===== src/rtl/fmrv32im_axi_pkg.sv =====
// Shared types and AXI encodings for the fmrv32im AXI master arbiter.
//   arb_state_t       : burst sequencer states (IDLE, AR, R, AW, W, B)
//   AXI_BURST_INCR    : AxBURST encoding for incrementing bursts
//   AXI_SIZE_4B       : AxSIZE encoding for 32-bit beats
//   AXI_RESP_OKAY     : xRESP encoding for a normal response
//   AXI_CACHE_DEFAULT : AxCACHE value (bufferable, modifiable)
package fmrv32im_axi_pkg;

  typedef enum logic [2:0] {
    ST_IDLE,
    ST_AR,
    ST_R,
    ST_AW,
    ST_W,
    ST_B
  } arb_state_t;

  localparam logic [1:0] AXI_BURST_INCR    = 2'b01;
  localparam logic [2:0] AXI_SIZE_4B       = 3'b010;
  localparam logic [1:0] AXI_RESP_OKAY     = 2'b00;
  localparam logic [3:0] AXI_CACHE_DEFAULT = 4'b0011;

endpackage


===== src/rtl/fmrv32im_axi_arbiter_if.sv =====
// MM_AXI bus between the arbiter (master) and the memory system (slave).
//   AR/R : read address and read data channels
//   AW/W/B : write address, write data and write response channels
//   id/size/burst/lock/cache/prot/qos/user : driven constant by the master
interface fmrv32im_axi_arbiter_if #(
  parameter int unsigned ADDR_W = 32,
  parameter int unsigned DATA_W = 32
);
  logic [ADDR_W-1:0]   araddr;
  logic [7:0]          arlen;
  logic                arvalid;
  logic                arready;
  logic [DATA_W-1:0]   rdata;
  logic [1:0]          rresp;
  logic                rlast;
  logic                rvalid;
  logic                rready;
  logic [ADDR_W-1:0]   awaddr;
  logic [7:0]          awlen;
  logic                awvalid;
  logic                awready;
  logic [DATA_W-1:0]   wdata;
  logic [DATA_W/8-1:0] wstrb;
  logic                wlast;
  logic                wvalid;
  logic                wready;
  logic [1:0]          bresp;
  logic                bvalid;
  logic                bready;
  logic                awid,    arid;
  logic [2:0]          awsize,  arsize;
  logic [1:0]          awburst, arburst;
  logic                awlock,  arlock;
  logic [3:0]          awcache, arcache;
  logic [2:0]          awprot,  arprot;
  logic [3:0]          awqos,   arqos;
  logic                awuser,  aruser;

  modport master (
    output araddr, arlen, arvalid, rready,
    output awaddr, awlen, awvalid, wdata, wstrb, wlast, wvalid, bready,
    output awid, arid, awsize, arsize, awburst, arburst, awlock, arlock,
    output awcache, arcache, awprot, arprot, awqos, arqos, awuser, aruser,
    input  arready, rdata, rresp, rlast, rvalid,
    input  awready, wready, bresp, bvalid
  );

  modport slave (
    input  araddr, arlen, arvalid, rready,
    input  awaddr, awlen, awvalid, wdata, wstrb, wlast, wvalid, bready,
    input  awid, arid, awsize, arsize, awburst, arburst, awlock, arlock,
    input  awcache, arcache, awprot, arprot, awqos, arqos, awuser, aruser,
    output arready, rdata, rresp, rlast, rvalid,
    output awready, wready, bresp, bvalid
  );
endinterface


===== src/rtl/fmrv32im_rr_arb2.sv =====
// Two-way round-robin arbiter.
//   req[0] = instruction side, req[1] = data side
//   advance : a grant is being taken this cycle; records who was served
//   gnt     : one-hot grant (combinational), zero when nobody requests
// After reset the data side counts as served last, so I wins the first tie.
module fmrv32im_rr_arb2 (
  input  logic       clk,
  input  logic       rst_n,
  input  logic [1:0] req,
  input  logic       advance,
  output logic [1:0] gnt
);

  logic last_d;

  always_comb begin
    gnt = '0;
    if (req == 2'b11) gnt = last_d ? 2'b01 : 2'b10;
    else              gnt = req;
  end

  always_ff @(posedge clk) begin
    if (!rst_n)       last_d <= 1'b1;
    else if (advance) last_d <= gnt[1];
  end

endmodule


===== src/rtl/fmrv32im_axi_arbiter.sv =====
// Shares the MM_AXI master port between the I-cache refill path (reads only)
// and the D-cache refill/writeback path (reads or writes). One burst per grant.
//   clk, rst_n          : clock, synchronous active-low reset
//   i_* / d_*           : requester side (req/addr/len, grant, read beats,
//                         write beats for D, done/err pulses)
//   mm_axi              : AXI4 master port
module fmrv32im_axi_arbiter
  import fmrv32im_axi_pkg::*;
#(
  parameter int unsigned ADDR_W = 32,
  parameter int unsigned DATA_W = 32
) (
  input  logic                clk,
  input  logic                rst_n,
  input  logic                i_req,
  input  logic [ADDR_W-1:0]   i_addr,
  input  logic [7:0]          i_len,
  output logic                i_gnt,
  output logic                i_rvalid,
  output logic [DATA_W-1:0]   i_rdata,
  output logic                i_rlast,
  output logic                i_done,
  output logic                i_err,
  input  logic                d_req,
  input  logic [ADDR_W-1:0]   d_addr,
  input  logic [7:0]          d_len,
  input  logic                d_we,
  output logic                d_gnt,
  output logic                d_rvalid,
  output logic [DATA_W-1:0]   d_rdata,
  output logic                d_rlast,
  input  logic [DATA_W-1:0]   d_wdata,
  input  logic [DATA_W/8-1:0] d_wstrb,
  output logic                d_wready,
  output logic                d_done,
  output logic                d_err,
  fmrv32im_axi_arbiter_if.master mm_axi
);

  arb_state_t        state_q, state_d;
  logic [1:0]        arb_gnt;
  logic              take;
  logic              owner_q;      // 1 = data side owns the bus
  logic [ADDR_W-1:0] addr_q;
  logic [7:0]        len_q;
  logic [7:0]        cnt_q;        // beats remaining after the current one
  logic              err_q;
  logic              done_q;
  logic              done_err_q;
  logic              r_beat, w_hs, b_hs, beat_err, end_err;

  assign take = rst_n && (state_q == ST_IDLE) && (i_req || d_req);

  fmrv32im_rr_arb2 u_rr (
    .clk     (clk),
    .rst_n   (rst_n),
    .req     ({d_req, i_req}),
    .advance (take),
    .gnt     (arb_gnt)
  );

  assign r_beat = (state_q == ST_R) && mm_axi.rvalid;
  assign w_hs   = (state_q == ST_W) && mm_axi.wready;
  assign b_hs   = (state_q == ST_B) && mm_axi.bvalid;

  // A beat is bad on a non-OKAY response or when RLAST disagrees with the
  // beat count; the burst still only terminates on RLAST.
  assign beat_err = r_beat && ((mm_axi.rresp != AXI_RESP_OKAY) ||
                               (mm_axi.rlast && (cnt_q != '0)) ||
                               (!mm_axi.rlast && (cnt_q == '0)));
  assign end_err  = err_q || beat_err || (b_hs && (mm_axi.bresp != AXI_RESP_OKAY));

  always_ff @(posedge clk) begin
    if (!rst_n) state_q <= ST_IDLE;
    else        state_q <= state_d;
  end

  always_comb begin
    state_d = state_q;
    unique case (state_q)
      ST_IDLE: if (take) state_d = (arb_gnt[1] && d_we) ? ST_AW : ST_AR;
      ST_AR:   if (mm_axi.arready) state_d = ST_R;
      ST_R:    if (r_beat && mm_axi.rlast) state_d = ST_IDLE;
      ST_AW:   if (mm_axi.awready) state_d = ST_W;
      ST_W:    if (w_hs && (cnt_q == '0)) state_d = ST_B;
      ST_B:    if (b_hs) state_d = ST_IDLE;
      default: state_d = ST_IDLE;
    endcase
  end

  always_ff @(posedge clk) begin
    if (!rst_n) begin
      owner_q    <= 1'b0;
      addr_q     <= '0;
      len_q      <= '0;
      cnt_q      <= '0;
      err_q      <= 1'b0;
      done_q     <= 1'b0;
      done_err_q <= 1'b0;
    end else begin
      done_q     <= (r_beat && mm_axi.rlast) || b_hs;
      done_err_q <= end_err;
      if (take) begin
        owner_q <= arb_gnt[1];
        addr_q  <= arb_gnt[1] ? d_addr : i_addr;
        len_q   <= arb_gnt[1] ? d_len  : i_len;
        cnt_q   <= arb_gnt[1] ? d_len  : i_len;
        err_q   <= 1'b0;
      end else begin
        // Saturate at zero so an overlong read burst keeps flagging errors.
        if ((r_beat || w_hs) && (cnt_q != '0)) cnt_q <= cnt_q - 8'd1;
        if (beat_err) err_q <= 1'b1;
      end
    end
  end

  always_comb begin
    i_gnt    = take && arb_gnt[0];
    d_gnt    = take && arb_gnt[1];
    i_rvalid = r_beat && !owner_q;
    d_rvalid = r_beat && owner_q;
    i_rdata  = i_rvalid ? mm_axi.rdata : '0;
    d_rdata  = d_rvalid ? mm_axi.rdata : '0;
    i_rlast  = i_rvalid && mm_axi.rlast;
    d_rlast  = d_rvalid && mm_axi.rlast;
    d_wready = w_hs;
    i_done   = done_q && !owner_q;
    d_done   = done_q && owner_q;
    i_err    = i_done && done_err_q;
    d_err    = d_done && done_err_q;

    mm_axi.arvalid = (state_q == ST_AR);
    mm_axi.araddr  = addr_q;
    mm_axi.arlen   = len_q;
    mm_axi.rready  = (state_q == ST_R);
    mm_axi.awvalid = (state_q == ST_AW);
    mm_axi.awaddr  = addr_q;
    mm_axi.awlen   = len_q;
    mm_axi.wvalid  = (state_q == ST_W);
    mm_axi.wdata   = mm_axi.wvalid ? d_wdata : '0;
    mm_axi.wstrb   = mm_axi.wvalid ? d_wstrb : '0;
    mm_axi.wlast   = mm_axi.wvalid && (cnt_q == '0);
    mm_axi.bready  = (state_q == ST_B);

    mm_axi.awid    = 1'b0;
    mm_axi.arid    = 1'b0;
    mm_axi.awsize  = AXI_SIZE_4B;
    mm_axi.arsize  = AXI_SIZE_4B;
    mm_axi.awburst = AXI_BURST_INCR;
    mm_axi.arburst = AXI_BURST_INCR;
    mm_axi.awlock  = 1'b0;
    mm_axi.arlock  = 1'b0;
    mm_axi.awcache = AXI_CACHE_DEFAULT;
    mm_axi.arcache = AXI_CACHE_DEFAULT;
    mm_axi.awprot  = '0;
    mm_axi.arprot  = '0;
    mm_axi.awqos   = '0;
    mm_axi.arqos   = '0;
    mm_axi.awuser  = 1'b0;
    mm_axi.aruser  = 1'b0;
  end

endmodule


===== src/flat_wrapper.sv =====
// flat-port wrapper written by rule: the top's interface ports become plain ports
module fmrv32im_axi_arbiter_flat import fmrv32im_axi_pkg::*;
#(
  parameter int unsigned ADDR_W = 32,
  parameter int unsigned DATA_W = 32
)
  (clk, rst_n, i_req, i_addr, i_len, i_gnt, i_rvalid, i_rdata, i_rlast, i_done, i_err, d_req, d_addr, d_len, d_we, d_gnt, d_rvalid, d_rdata, d_rlast, d_wdata, d_wstrb, d_wready, d_done, d_err, mm_axi_araddr, mm_axi_arlen, mm_axi_arvalid, mm_axi_rready, mm_axi_awaddr, mm_axi_awlen, mm_axi_awvalid, mm_axi_wdata, mm_axi_wstrb, mm_axi_wlast, mm_axi_wvalid, mm_axi_bready, mm_axi_awid, mm_axi_arid, mm_axi_awsize, mm_axi_arsize, mm_axi_awburst, mm_axi_arburst, mm_axi_awlock, mm_axi_arlock, mm_axi_awcache, mm_axi_arcache, mm_axi_awprot, mm_axi_arprot, mm_axi_awqos, mm_axi_arqos, mm_axi_awuser, mm_axi_aruser, mm_axi_arready, mm_axi_rdata, mm_axi_rresp, mm_axi_rlast, mm_axi_rvalid, mm_axi_awready, mm_axi_wready, mm_axi_bresp, mm_axi_bvalid);
  fmrv32im_axi_arbiter_if #(.ADDR_W(ADDR_W), .DATA_W(DATA_W)) mm_axi_i ();
  input  logic clk;
  input  logic rst_n;
  input  logic i_req;
  input  logic [ADDR_W-1:0] i_addr;
  input  logic [7:0] i_len;
  output logic i_gnt;
  output logic i_rvalid;
  output logic [DATA_W-1:0] i_rdata;
  output logic i_rlast;
  output logic i_done;
  output logic i_err;
  input  logic d_req;
  input  logic [ADDR_W-1:0] d_addr;
  input  logic [7:0] d_len;
  input  logic d_we;
  output logic d_gnt;
  output logic d_rvalid;
  output logic [DATA_W-1:0] d_rdata;
  output logic d_rlast;
  input  logic [DATA_W-1:0] d_wdata;
  input  logic [DATA_W/8-1:0] d_wstrb;
  output logic d_wready;
  output logic d_done;
  output logic d_err;
  output wire logic [$bits(mm_axi_i.araddr)-1:0] mm_axi_araddr;
  output wire logic [$bits(mm_axi_i.arlen)-1:0] mm_axi_arlen;
  output wire logic [$bits(mm_axi_i.arvalid)-1:0] mm_axi_arvalid;
  output wire logic [$bits(mm_axi_i.rready)-1:0] mm_axi_rready;
  output wire logic [$bits(mm_axi_i.awaddr)-1:0] mm_axi_awaddr;
  output wire logic [$bits(mm_axi_i.awlen)-1:0] mm_axi_awlen;
  output wire logic [$bits(mm_axi_i.awvalid)-1:0] mm_axi_awvalid;
  output wire logic [$bits(mm_axi_i.wdata)-1:0] mm_axi_wdata;
  output wire logic [$bits(mm_axi_i.wstrb)-1:0] mm_axi_wstrb;
  output wire logic [$bits(mm_axi_i.wlast)-1:0] mm_axi_wlast;
  output wire logic [$bits(mm_axi_i.wvalid)-1:0] mm_axi_wvalid;
  output wire logic [$bits(mm_axi_i.bready)-1:0] mm_axi_bready;
  output wire logic [$bits(mm_axi_i.awid)-1:0] mm_axi_awid;
  output wire logic [$bits(mm_axi_i.arid)-1:0] mm_axi_arid;
  output wire logic [$bits(mm_axi_i.awsize)-1:0] mm_axi_awsize;
  output wire logic [$bits(mm_axi_i.arsize)-1:0] mm_axi_arsize;
  output wire logic [$bits(mm_axi_i.awburst)-1:0] mm_axi_awburst;
  output wire logic [$bits(mm_axi_i.arburst)-1:0] mm_axi_arburst;
  output wire logic [$bits(mm_axi_i.awlock)-1:0] mm_axi_awlock;
  output wire logic [$bits(mm_axi_i.arlock)-1:0] mm_axi_arlock;
  output wire logic [$bits(mm_axi_i.awcache)-1:0] mm_axi_awcache;
  output wire logic [$bits(mm_axi_i.arcache)-1:0] mm_axi_arcache;
  output wire logic [$bits(mm_axi_i.awprot)-1:0] mm_axi_awprot;
  output wire logic [$bits(mm_axi_i.arprot)-1:0] mm_axi_arprot;
  output wire logic [$bits(mm_axi_i.awqos)-1:0] mm_axi_awqos;
  output wire logic [$bits(mm_axi_i.arqos)-1:0] mm_axi_arqos;
  output wire logic [$bits(mm_axi_i.awuser)-1:0] mm_axi_awuser;
  output wire logic [$bits(mm_axi_i.aruser)-1:0] mm_axi_aruser;
  input wire logic [$bits(mm_axi_i.arready)-1:0] mm_axi_arready;
  input wire logic [$bits(mm_axi_i.rdata)-1:0] mm_axi_rdata;
  input wire logic [$bits(mm_axi_i.rresp)-1:0] mm_axi_rresp;
  input wire logic [$bits(mm_axi_i.rlast)-1:0] mm_axi_rlast;
  input wire logic [$bits(mm_axi_i.rvalid)-1:0] mm_axi_rvalid;
  input wire logic [$bits(mm_axi_i.awready)-1:0] mm_axi_awready;
  input wire logic [$bits(mm_axi_i.wready)-1:0] mm_axi_wready;
  input wire logic [$bits(mm_axi_i.bresp)-1:0] mm_axi_bresp;
  input wire logic [$bits(mm_axi_i.bvalid)-1:0] mm_axi_bvalid;
  assign mm_axi_araddr = mm_axi_i.araddr;
  assign mm_axi_arlen = mm_axi_i.arlen;
  assign mm_axi_arvalid = mm_axi_i.arvalid;
  assign mm_axi_rready = mm_axi_i.rready;
  assign mm_axi_awaddr = mm_axi_i.awaddr;
  assign mm_axi_awlen = mm_axi_i.awlen;
  assign mm_axi_awvalid = mm_axi_i.awvalid;
  assign mm_axi_wdata = mm_axi_i.wdata;
  assign mm_axi_wstrb = mm_axi_i.wstrb;
  assign mm_axi_wlast = mm_axi_i.wlast;
  assign mm_axi_wvalid = mm_axi_i.wvalid;
  assign mm_axi_bready = mm_axi_i.bready;
  assign mm_axi_awid = mm_axi_i.awid;
  assign mm_axi_arid = mm_axi_i.arid;
  assign mm_axi_awsize = mm_axi_i.awsize;
  assign mm_axi_arsize = mm_axi_i.arsize;
  assign mm_axi_awburst = mm_axi_i.awburst;
  assign mm_axi_arburst = mm_axi_i.arburst;
  assign mm_axi_awlock = mm_axi_i.awlock;
  assign mm_axi_arlock = mm_axi_i.arlock;
  assign mm_axi_awcache = mm_axi_i.awcache;
  assign mm_axi_arcache = mm_axi_i.arcache;
  assign mm_axi_awprot = mm_axi_i.awprot;
  assign mm_axi_arprot = mm_axi_i.arprot;
  assign mm_axi_awqos = mm_axi_i.awqos;
  assign mm_axi_arqos = mm_axi_i.arqos;
  assign mm_axi_awuser = mm_axi_i.awuser;
  assign mm_axi_aruser = mm_axi_i.aruser;
  assign mm_axi_i.arready = mm_axi_arready;
  assign mm_axi_i.rdata = mm_axi_rdata;
  assign mm_axi_i.rresp = mm_axi_rresp;
  assign mm_axi_i.rlast = mm_axi_rlast;
  assign mm_axi_i.rvalid = mm_axi_rvalid;
  assign mm_axi_i.awready = mm_axi_awready;
  assign mm_axi_i.wready = mm_axi_wready;
  assign mm_axi_i.bresp = mm_axi_bresp;
  assign mm_axi_i.bvalid = mm_axi_bvalid;
  fmrv32im_axi_arbiter #(.ADDR_W(ADDR_W), .DATA_W(DATA_W)) u_core (.clk(clk), .rst_n(rst_n), .i_req(i_req), .i_addr(i_addr), .i_len(i_len), .i_gnt(i_gnt), .i_rvalid(i_rvalid), .i_rdata(i_rdata), .i_rlast(i_rlast), .i_done(i_done), .i_err(i_err), .d_req(d_req), .d_addr(d_addr), .d_len(d_len), .d_we(d_we), .d_gnt(d_gnt), .d_rvalid(d_rvalid), .d_rdata(d_rdata), .d_rlast(d_rlast), .d_wdata(d_wdata), .d_wstrb(d_wstrb), .d_wready(d_wready), .d_done(d_done), .d_err(d_err), .mm_axi(mm_axi_i));
endmodule

===== config.mk =====
export PLATFORM = ihp-sg13g2
export DESIGN_NAME = fmrv32im_axi_arbiter_flat
export DESIGN_NICKNAME = d
export VERILOG_FILES = /design/src/rtl/fmrv32im_axi_pkg.sv /design/src/rtl/fmrv32im_axi_arbiter_if.sv /design/src/rtl/fmrv32im_rr_arb2.sv /design/src/rtl/fmrv32im_axi_arbiter.sv /design/src/flat_wrapper.sv
export SDC_FILE = /design/constraint.sdc
export NUM_CORES = 1
export LEC_CHECK = 0
export BUFFER_PORTS_ARGS = -buffer_cell sg13g2_buf_4
export CORE_UTILIZATION = 45
export DETAILED_ROUTE_END_ITERATION = 10
export PLACE_DENSITY_LB_ADDON = 0.15
export SYNTH_ARGS = -nofsm -noshare
export SYNTH_HDL_FRONTEND = slang
export SYNTH_SLANG_ARGS = --single-unit

===== constraint.sdc =====
create_clock -name clk -period 1.95 [get_ports clk]
set_clock_uncertainty 0.05 [all_clocks]
set_input_delay 0.0975 -clock clk [delete_from_list [all_inputs] [get_ports clk]]
set_output_delay 0.0975 -clock clk [all_outputs]
set_load 0.02 [all_outputs]

# Word-level counts from Yosys, hierarchy flattened
# Cells that the tools add are included.
[op_classes] addsub=1 eq_ne=12 n_mux=18 bitwise_logic=1 n_reduce_logical=41
[op_table] operator="two-way mux 32 bit" count=4
[op_table] operator="logical AND 1 bit" count=24
[op_table] operator="two-way mux 8 bit" count=3
[op_table] operator="two-way mux 3 bit" count=6
[op_table] operator="case mux 3 bit (6 select lines)" count=1
[op_table] operator="inequality test 2 x 1 -> 1 bit, second input constant" count=6
[op_table] operator="logical NOT 8 bit" count=1
[op_table] operator="nonzero test 8 bit" count=1
[op_table] operator="subtractor 8 x 1 -> 8 bit, second input constant" count=1
[op_table] operator="logical OR 1 bit" count=7
[op_table] operator="equality test 3 x 2 -> 1 bit, second input constant" count=2
[op_table] operator="equality test 3 bit, second input constant" count=2
[op_table] operator="two-way mux 2 bit" count=3
[op_table] operator="AND reduction 6 bit" count=1
[op_table] operator="nonzero test 2 bit" count=3
[op_table] operator="two-way mux 4 bit" count=1
[op_table] operator="equality test 3 x 1 -> 1 bit, second input constant" count=1
[op_table] operator="logical NOT 3 bit" count=1
[op_table] operator="equality test 2 bit, second input constant" count=1
[op_table] operator="logical NOT 1 bit" count=2
[op_table] operator="OR reduction 2 bit" count=1
[op_table] operator="NOT 1 bit" count=1
[totals] reg_bits=56 inputBits=163 out_inout_bits=235 wordCells=82

# Longest topological paths before layout
# Gate-level depths: netlist (run 1).
[logic_depth] ltp_word=7 mapped_depth=8 mapped_depth_nobuf=5

# Cells and area by module
# A second synthesis (run 1) with hierarchy kept.
[unflattened] hier_cells=552 area_unflattened_um2=7558.8
[by_module_without_submodules] module="fmrv32im_axi_arbiter" n_inst=1 cells_per_inst=543 area_each_um2=7437.2 seq_area_each_um2=2694.4
[by_module_without_submodules] module="fmrv32im_rr_arb2" n_inst=1 cells_per_inst=9 area_each_um2=121.6 seq_area_each_um2=49.0

# Worst setup path before layout (run 1)
# No wires, ideal clock.
[synth_path] path_type="reg-to-output" startpoint="register u_core.state_q[0]" endpoint="output port i_rdata[22]" t_arrival_ns=0.952 required_ns=1.803 slack_ns=0.850 path_stages_with_launch=8 n_path_buf=3 path_cell_list="dfrbpq_1 -> buf_8 -> nor2_1 -> and3_1 -> and2_1 -> buf_2 -> buf_4 -> and2_1"
[synth_between] elab_chain_cells=4
[synth_rtl] item="from (decl)" line_no="fmrv32im_axi_arbiter.sv:40" text="arb_state_t state_q, state_d;"
[synth_rtl] item="from (signal assigned)" line_no="fmrv32im_axi_arbiter.sv:75" text="else state_q <= state_d;"
[synth_rtl] item="equality test 3 x 2 -> 1 bit" line_no="fmrv32im_axi_arbiter.sv:62" text="assign r_beat = (state_q == ST_R) && mm_axi.rvalid;"
[synth_rtl] item="logical AND 1 bit" line_no="fmrv32im_axi_arbiter.sv:62"
[synth_rtl] item="logical AND 1 bit" line_no="fmrv32im_axi_arbiter.sv:120" text="i_rvalid = r_beat && !owner_q;"
[synth_rtl] item="via i_rvalid" line_no="flat_wrapper.sv:15" text="output logic i_rvalid;"
[synth_rtl] item="two-way mux 32 bit" line_no="fmrv32im_axi_arbiter.sv:122" text="i_rdata = i_rvalid ? mm_axi.rdata : '0;"
[synth_rtl] item="to (decl)" line_no="flat_wrapper.sv:16" text="output logic [DATA_W-1:0] i_rdata;"
# The timed path passes the listed nets, and every way through them passes these cells.

# Worst setup path in the final report (run 1)
[layout_path] startpoint="register u_core.state_q[0]" endpoint="output port d_rdata[14]"
[layout_between] elab_chain_cells=4
[layout_rtl] item="equality test 3 x 2 -> 1 bit" line_no="fmrv32im_axi_arbiter.sv:62"
[layout_rtl] item="logical AND 1 bit" line_no="fmrv32im_axi_arbiter.sv:62"
[layout_rtl] item="logical AND 1 bit" line_no="fmrv32im_axi_arbiter.sv:121" text="d_rvalid = r_beat && owner_q;"
[layout_rtl] item="two-way mux 32 bit" line_no="fmrv32im_axi_arbiter.sv:123" text="d_rdata = d_rvalid ? mm_axi.rdata : '0;"
[layout_rtl] item="to (decl)" line_no="flat_wrapper.sv:26" text="output logic [DATA_W-1:0] d_rdata;"
# Every way passes these cells.

==> key figures, run 1 <==
Critical path
  – Crit path DAT: about 1.7 ns
  – Reg2reg path depth: 8
  – Worst setup SP type: register
  – Critical path endpoint category: output pin
  – Reg2reg start: u_core.state_q[0]
  – CP Class: reg2out
  – CP required: about 1.8 ns
  – Slack of the worst reg-to-reg path: around 0.3 ns
  – Crit path max fanout: 8
  – Reg-to-Reg End: u_core.mm_axi.araddr[19]

Timing
  – Worst-margin pin slew: between 0.3 and 0.4 ns
  – Max Fclk: between 0.5 and 0.6 GHz
  – Post-Route Setup TNS: 0 ns
  – RSZ-0062 raised after global routing: no
  – Minimum clock period: roughly 1.8 ns
  – Endpoints failing hold: 0
  – Slew Viols, Final: 0
  – Rel. slew slack: 0.868
  – Final worst path period share: 0.930
  – Final setup viols: 0
  – Pins over their fanout limit: 0

GRT
  – Vias in the first global route: approximately 4,700
  – Total GRT Usage: 0.132
  – Remaining Overflow, GRT: 0
  – First-pass GRT wire length: 38,800 µm
  – Largest net degree at the start of global routing: 9
  – Number of antenna violations at the first check in global routing: 0

Route
  – Final WL: between 20,000 and 30,000 µm
  – DR vias/cell: around 5
  – Remaining DRCs: 0
  – Vias: approximately 4,700
  – Initial DRC count: 208
  – Antenna Nets Post-Route: 0
  – WL/cell: 29.0 µm
  – Pre-Repair DR Iteration Count: 4

Logic synthesis
  – Cell variety after synth: 32
  – Synth area leaders: dfrbpq_1, and2_1, mux2_1, buf_1, nor2_1
  – Leading area contributor after synthesis: dfrbpq_1
  – Prevailing post-synth register cell: dfrbpq_1
  – List of most frequent post-synthesis cells: and2_1, buf_1, nor2_1
  – #FFs+latches synth: between 50 and 60
  – Post-synthesis cell area: between 0.007 and 0.008 mm²
  – Most common cell in the netlist: and2_1
  – Avg Synthesized Cell Area: roughly 14 µm²
  – Post-Syn Instances: roughly 550
  – Top cell type's share of synthesized area: 0.370
  – Yosys warning total: 1
  – Register area share after synthesis: 0.370

Floorplan
  – Die area: roughly 0.027 mm²
  – Initial Utilization: 0.465
  – Die H: about 160 µm
  – Num rows: 33
  – Die X: roughly 160 µm
  – Placeable Area: between 0.015 and 0.02 mm²
  – Ports: about 400
  – Taps Inserted: 0

Clocking
  – Bufs on Longest Clock Path: 2
  – Reg clk slew, reported paths: about 0.050 ns
  – H-tree depth: 3
  – Clk Latency, worst-skew pair: around 0.23 ns
  – Clk sinks: 56
  – Post CTS Setup Buffer Count: 0
  – Clk root buf: buf_4
  – CTS tree: built
  – TritonCTS Buffers: 9

Place
  – Buffers on Ports: around 360
  – Placed wire-length estimate: about 25,000 µm
  – Routability congestion estimate: slightly above 0.6

Final layout
  – Reg area: roughly 0.0027 mm²
  – Final net count: 1,104
  – Diode count: 0
  – Area of the multi-input gates: 0.00363 mm²
  – # fillers: 685
  – Ratio of cells with drive above 1 in the final layout: 0.404
  – Core Util, Final: 0.803
  – Area growth, synth to finish: 72.5%

Min path
  – Hold Crit Start: d_req
  – Worst Hold Class: in2reg
  – Min-Delay Endpoint: u_core.u_rr.last_d
  – Hold depth: 3

Pwr
  – P per Cell Area: between 200 and 300 mW/mm²
  – IR drop worst, VDD: about 3.3 mV
  – Lkg Pwr: roughly 0.33 µW
  – Total power draw: around 3400 µW

Status
  – Outcome: finished clean

Flow run
  – Max Cap Violations: 0
## layer usage
metal	global-route usage	wire, µm	share of wire
Metal5	0	0	0
Metal4	0.000515	310	0.011
Metal3	0.199	11900	0.44
Metal2	0.347	15100	0.55
## registers in the layout, summed over array words and instances, names as in the netlist
register,cells
u_core.cnt_q,8
u_core.state_q,3
u_core.owner_q,1
u_core.done_err_q,1
u_core.done_q,1
u_core.err_q,1
u_core.mm_axi.araddr,32
u_core.u_rr.last_d,1
u_core.mm_axi.arlen,8
## through the flow
step	instances	hold WS, ns	area, µm²	worst slack, ns
floorplan	641	0.176	8080	0.850
global placement	929	0.222	12600	0.411
detailed placement	929	0.235	12600	0.331
CTS	939	0.0499	12800	0.129
global route	939	0.0491	12800	0.00329
finish	939	0.0582	12800	0.137
## critical path, cell delays in order, from the launching register on
cell and delay [ns]:
dfrbpq_1 0.23, buf_1 0.13, nor2_1 0.16, and3_1 0.19, and2_1 0.15, buf_1 0.16, buf_1 0.18, and2_1 0.13
buf_4 0.10
## timing repair
item                                    4_1_cts  5_1_grt
hold buffers                                  1        0
endpoints found under the setup margin        0       16
gates resized for setup                       0        2
endpoints found under the hold margin         1        0
## layout by cell type (no fill, tap or decap), drive strengths merged, types with 2 or more instances in the layout
master,Yosys,final
a22oi,2,2
buf,114,411
tiehi,1,64
nand2b,4,4
nor2b,6,6
tielo,1,30
a21oi,18,18
nor3,35,35
a21o,11,11
o21ai,9,9
and3,3,3
and2,113,113
inv,8,8
nand3,6,6
nor2,85,85
nand2,25,25
or2,2,2
nand3b,4,4
nor4,2,2
dfrbpq,56,56
mux2,41,41
## layout make-up
| cell class | instances | area share |
|---|---|---|
| sequential | 56 | 0.215 |
| multi-input combinational | 369 | 0.284 |
| inverter | 8 | 0.00341 |
| clock buffer | 9 | 0.0102 |
| timing repair buffer | 403 | 0.434 |
| tie | 94 | 0.0534 |
## worst max-delay path by stage
| stage | startpoint | end | slack (ns) | depth (start not counted) |
|---|---|---|---|---|
| after floorplan | u_core.state_q[0] | i_rdata[22] | 0.85 | 7 |
| after global placement | u_core.state_q[0] | u_core.mm_axi.araddr[4] | 0.41 | 8 |
| after detailed placement | u_core.state_q[0] | u_core.mm_axi.araddr[19] | 0.33 | 8 |
| after CTS | u_core.state_q[0] | i_rdata[19] | 0.13 | 8 |
| after global routing | u_core.state_q[0] | d_rdata[0] | 0.003 | 8 |
| final | u_core.state_q[0] | d_rdata[14] | 0.14 | 8 |
## cell families (layout without fill, tap and decap cells)
group / after synthesis / count (layout) / share of synthesized area
DFF: 56 / 56 / 0.370
xor gates and xnor gates: 1 / 1 / 0.00196
buffers and inverters: 122 / 420 / 0.138
AOI/OAI and AO/OA: 40 / 40 / 0.0556
and+or+nand+nor: 287 / 287 / 0.332
other: 2 / 94 / 0.00196
muxes: 41 / 41 / 0.101
## where the power goes
| part | switching [µW] | internal (µW) |
|---|---|---|
| sequential | 91.7 | 1740 |
| combinational | 561 | 605 |
| clock | 233 | 171 |
| total | 885 | 2520 |
(Power assumes the default switching activity.)
==> run 2: changes to the inputs <==
- CORE_MARGIN: unset -> 18
==> run 2 against run 1 <==
Net effect: hold slack is essentially flat; worst setup slack improved by 0.093 ns; combinational power about the same; register-to-register slack improved by 0.07 ns; clock power about the same; flip-flop and latch count unchanged; core utilization did not move; routed wire length increased by 1.7%; critical path depth fell by 1; sequential share of layout area did not move; final area is the same; fmax up 5.4%; critical endpoint is now d_rdata[0].
==> key figures, run 2 (synthesized netlist as in run 1, its figures left out) <==
GRT
  – GR peak layer: Metal2
  – Total GRT Usage: 0.131
  – Largest net degree at the start of global routing: 9
  – Metal4 usage: 0
  – First-pass GRT wire length: roughly 38,000 µm
  – Remaining Overflow, GRT: 0
  – GR Layer Usage Metal3: 0.193
  – Routing usage on Metal2: 0.349
  – Number of antenna violations at the first check in global routing: 0
  – Vias in the first global route: roughly 4,600

Clocking
  – TritonCTS Buffers: 9
  – Reg clk slew, reported paths: roughly 0.050 ns
  – Clk root buf: buf_4
  – CTS tree: built
  – Clk Latency, worst-skew pair: between 0.2 and 0.25 ns
  – H-tree depth: 3
  – Post CTS Setup Buffer Count: 0
  – Clk sinks: 56
  – Bufs on Longest Clock Path: 2

Critical path
  – CP required: 1.80 ns
  – CP Class: reg2out
  – Crit-path cells: nor2_1 -> and3_1 -> and2_1 -> buf_1 -> buf_1 -> and2_1 -> buf_4
  – Worst setup SP type: register
  – Crit-path slowest cell: dfrbpq_1
  – Crit path max fanout: 8
  – Critical path endpoint category: output pin
  – Delay-heaviest family, CP: simple AND/OR/NAND/NOR gates
  – Crit path DAT: around 1.6 ns
  – WP buf/inv: 3
  – Crit-path max cell delay: 0.20 ns

Timing
  – Post-Route Setup TNS: 0 ns
  – Pins over their fanout limit: 0
  – Worst-margin pin slew: 0.377 ns
  – Max Fclk: between 0.5 and 0.6 GHz
  – Final worst path period share: 0.882
  – Rel. slew slack: 0.850
  – Final setup viols: 0
  – RSZ-0062 raised after global routing: no
  – Slew Viols, Final: 0
  – Minimum clock period: about 1.7 ns
  – Endpoints failing hold: 0

Pwr
  – P per Cell Area: ~270 mW/mm²
  – Lkg Pwr: ~0.33 µW
  – IR drop worst, VDD: roughly 4.4 mV
  – Total power draw: between 3000 and 4000 µW

Route
  – WL/cell: 29.6 µm
  – DR vias/cell: ~4.9
  – Pre-Repair DR Iteration Count: 4
  – Vias: around 4,600
  – Remaining DRCs: 0
  – Final WL: 27,700 µm
  – Antenna Nets Post-Route: 0
  – Initial DRC count: slightly above 300

Final layout
  – Area growth, synth to finish: 72.5%
  – Number of flip-flops under the largest register name: 32
  – Diode count: 0
  – Final net count: 1,103
  – Commonest non-fill, non-tap cell in the layout: buf_4
  – Core Util, Final: 0.803
  – Ratio of cells with drive above 1 in the final layout: 0.405
  – Final Non-Filler Cells: between 900 and 1,000
  – Most frequent cells in the layout: buf_4, and2_1, nor2_1, tiehi, dfrbpq_1

Place
  – Dpl cells: slightly above 900
  – Routability congestion estimate: ~0.6
  – Buffers on Ports: around 360
  – Placed wire-length estimate: 25,200 µm

Floorplan
  – Num rows: 33
  – Die H: ~160 µm
  – Taps Inserted: 0
  – Die X: 164 µm
  – Placeable Area: between 0.015 and 0.02 mm²
  – Initial Utilization: 0.465
  – Ports: 398
  – Die area: between 0.02 and 0.03 mm²

Status
  – Outcome: finished clean

Min path
  – Worst Hold Class: in2reg

Flow run
  – Max Cap Violations: 0
run 2: path summary, 6_finish.rpt:
check                                        from                 endpoint  slack, ns  cells past startpoint
worst max-delay path            u_core.state_q[0]               d_rdata[0]       0.23                      7
worst max register to register  u_core.state_q[2]  u_core.mm_axi.araddr[3]       0.37                      8
worst min-delay path               mm_axi_awready        u_core.state_q[2]       0.06                      3
worst min register to register       u_core.err_q             u_core.err_q       0.25                      2
run 2: timing repair:
action / CTS / global route
hold endpoints to repair: 1 / 0
resized for setup: 0 / 0
hold buffers: 1 / 0
run 2: per-layer routing:
layer	routed length [µm]	part of all wire
Metal2	15200	0.55
Metal5	27	0.00097
Metal3	12000	0.43
Metal4	480	0.017
run 2: stage by stage:
stage | worst slack, ns | hold WS [ns] | area (µm²)
final | 0.230 | 0.0579 | 12800
after global routing | 0.0294 | 0.0346 | 12800
after CTS | 0.222 | 0.0405 | 12800
after detailed placement | 0.427 | 0.239 | 12600
after global placement | 0.509 | 0.232 | 12600
after floorplan | 0.850 | 0.176 | 8080
run 2: power breakdown:
part | internal (µW) | switching [µW]
Clock | 171 | 232
Sequential | 1740 | 91.4
Combinational | 607 | 568
run 2: layout make-up:
class | instances | area, µm²
tie cells | 94 | 682
clock buffers | 9 | 131
multi-input cells | 369 | 3630
flip-flops and latches | 56 | 2740
inverters | 8 | 43.5
fillers | 686 | 3140
repair buffers | 402 | 5550
run 2: tightest hold or removal path: stages:
cell	delay, ns
buf_4	0.06
a22oi_1	0.09
nor2_1	0.05
==> run 3: changes to the inputs <==
- BUFFER_PORTS_ARGS: -buffer_cell sg13g2_buf_4 -> unset
- CORE_UTILIZATION: 45 -> 65
- DONT_BUFFER_PORTS: unset -> 1
==> run 3 against run 2 <==
Net effect: non-clock buffer count decreased by 357; worst setup slack lost 0.025 ns; final cell count is 38% lower; routed wire length down 29%; via count decreased by 28%; global-route usage decreased by 1.1 points; register-to-register slack gained 0.06 ns; core utilization decreased by 12 points.
==> key figures, run 3 (synthesized netlist as in run 1, its figures left out) <==
Clocking
  – Clk root buf: buf_4
  – Hold_buf cts: 3
  – Reg clk slew, reported paths: ~0.050 ns
  – Post CTS Setup Buffer Count: 0
  – CTS tree: built
  – H-tree depth: 3
  – # resized after CTS: 0
  – Clk sinks: 56
  – TritonCTS Buffers: 9
  – Bufs on Longest Clock Path: 2
  – Clk Latency, worst-skew pair: between 0.2 and 0.25 ns

Timing
  – Max Fclk: roughly 0.57 GHz
  – Endpoints failing hold: 0
  – WHS: about 0.013 ns
  – Setup ws final: 0.205 ns
  – RSZ-0062 raised after global routing: no
  – Post-Route Setup TNS: 0 ns
  – Minimum clock period: around 1.7 ns
  – Final setup viols: 0
  – Rel. slew slack: 0.852
  – Pins over their fanout limit: 0
  – Slew Viols, Final: 0
  – Final worst path period share: 0.895
  – Worst-margin pin slew: roughly 0.37 ns

Route
  – DR vias/cell: roughly 5.8
  – Vias: 3,349
  – Initial DRC count: 180
  – Pre-Repair DR Iteration Count: 4
  – Antenna Nets Post-Route: 0
  – Remaining DRCs: 0
  – Final WL: just under 20,000 µm
  – WL/cell: approximately 34 µm

Critical path
  – Worst setup SP type: register
  – Reg2reg start: u_core.state_q[1]
  – Slack of the worst reg-to-reg path: roughly 0.43 ns
  – Crit-path max cell delay: ~0.24 ns
  – Top cell by count, worst path: buf_1
  – Reg-to-Reg End: u_core.mm_axi.araddr[25]
  – CP Class: reg2out
  – Crit path DAT: about 1.6 ns
  – CP required: around 1.8 ns
  – Crit-path cells: buf_2 -> nand2b_1 -> nor2_1 -> buf_1 -> buf_1 -> buf_1 -> and2_1
  – Reg2reg path depth: 7
  – Crit-path slowest cell: dfrbpq_1
  – Crit path max fanout: 8
  – Critical path endpoint category: output pin

Final layout
  – Reg area: approximately 0.0027 mm²
  – Number of flip-flops under the largest register name: 32
  – Diode count: 0
  – Ratio of cells with drive above 1 in the final layout: 0.0327
  – Area growth, synth to finish: 2.69%
  – Most frequent cells in the layout: and2_1, nor2_1, tiehi, dfrbpq_1, mux2_1
  – # fillers: around 560
  – Final instance area: approximately 0.0076 mm²
  – Area of the multi-input gates: between 0.003 and 0.004 mm²
  – Final net count: 746
  – Commonest non-fill, non-tap cell in the layout: and2_1

Floorplan
  – Die area: just over 0.02 mm²
  – Die X: between 100 and 150 µm
  – Placeable Area: roughly 0.011 mm²
  – Die H: around 140 µm
  – Taps Inserted: 0
  – Num rows: 28
  – Ports: just under 400
  – Initial Utilization: 0.660

GRT
  – Total GRT Usage: 0.119
  – Number of antenna violations at the first check in global routing: 0
  – First-pass GRT wire length: around 27,000 µm
  – Vias in the first global route: 3,352
  – Remaining Overflow, GRT: 0
  – Largest net degree at the start of global routing: 11

Place
  – Routability congestion estimate: around 0.61
  – Buffers on Ports: 0
  – Placed wire-length estimate: between 15,000 and 20,000 µm
  – Pre-CTS setup slack: 0.452 ns
  – Dpl cell area: approximately 0.0074 mm²

Pwr
  – Lkg Pwr: approximately 0.26 µW
  – P per Cell Area: 382 mW/mm²
  – IR drop worst, VDD: just over 5 mV
  – Total power draw: 2910 µW

Min path
  – Hold Crit Start: mm_axi_bresp[1]
  – Worst Hold Class: in2reg
  – Hold depth: 2
  – Min-Delay Endpoint: u_core.done_err_q

Flow run
  – Max Cap Violations: 0

Status
  – Outcome: finished clean
run 3: cell types whose count changed in the layout (fill, tap and decap cells not counted), sizes merged:
cell	delta
dlygate4sd3	+2
buf	-359
run 3: worst max-delay path by stage:
stage | to | depth (start not counted) | from | slack [ns]
CTS | mm_axi_wdata[9] | 7 | u_core.state_q[1] | 0.22
finish | mm_axi_wdata[10] | 7 | u_core.state_q[1] | 0.20
global placement | u_core.mm_axi.araddr[6] | 7 | u_core.state_q[1] | 0.49
global route | mm_axi_wdata[4] | 7 | u_core.state_q[1] | 0.04
detailed placement | u_core.mm_axi.araddr[25] | 7 | u_core.state_q[1] | 0.45
floorplan | i_rdata[22] | 7 | u_core.state_q[0] | 0.85
run 3: power by group:
group          internal (µW)  total (µW)  switching [µW]
logic                    219         542             323
clock network            171         405             234
registers               1740        1960             217
total                   2130        2910             774
run 3: stage by stage:
step | util | cells
CTS | 0.677 | 580
finish | 0.678 | 581
global placement | 0.661 | 568
global route | 0.678 | 581
floorplan | - | 641
detailed placement | 0.661 | 568
run 3: area by class of cell:
| class | count | share of cell area |
|---|---|---|
| Clock buffer | 9 | 0.0172 |
| Inverter | 8 | 0.00572 |
| Multi-Input combinational cell | 369 | 0.477 |
| Sequential cell | 56 | 0.360 |
| Tie cell | 94 | 0.0896 |
| Timing Repair Buffer | 45 | 0.0496 |
run 3: critical path, delay by kind of cell (launching register included):
kind / cells / cell delay, ns
buffers and inverters: 4 / 0.63
and+or+nand+nor: 3 / 0.48
DFF: 1 / 0.24
run 3: routing by layer:
metal / part of all wire / up-vias / wire length [µm] / track usage
Metal3: 0.45 / 74 / 8830 / 0.185
Metal2: 0.53 / 1580 / 10300 / 0.305
Metal4: 0.022 / 0 / 438 / 0.00277
Metal1: - / 1695 / - / -
Metal5: 0 / - / 0 / 0
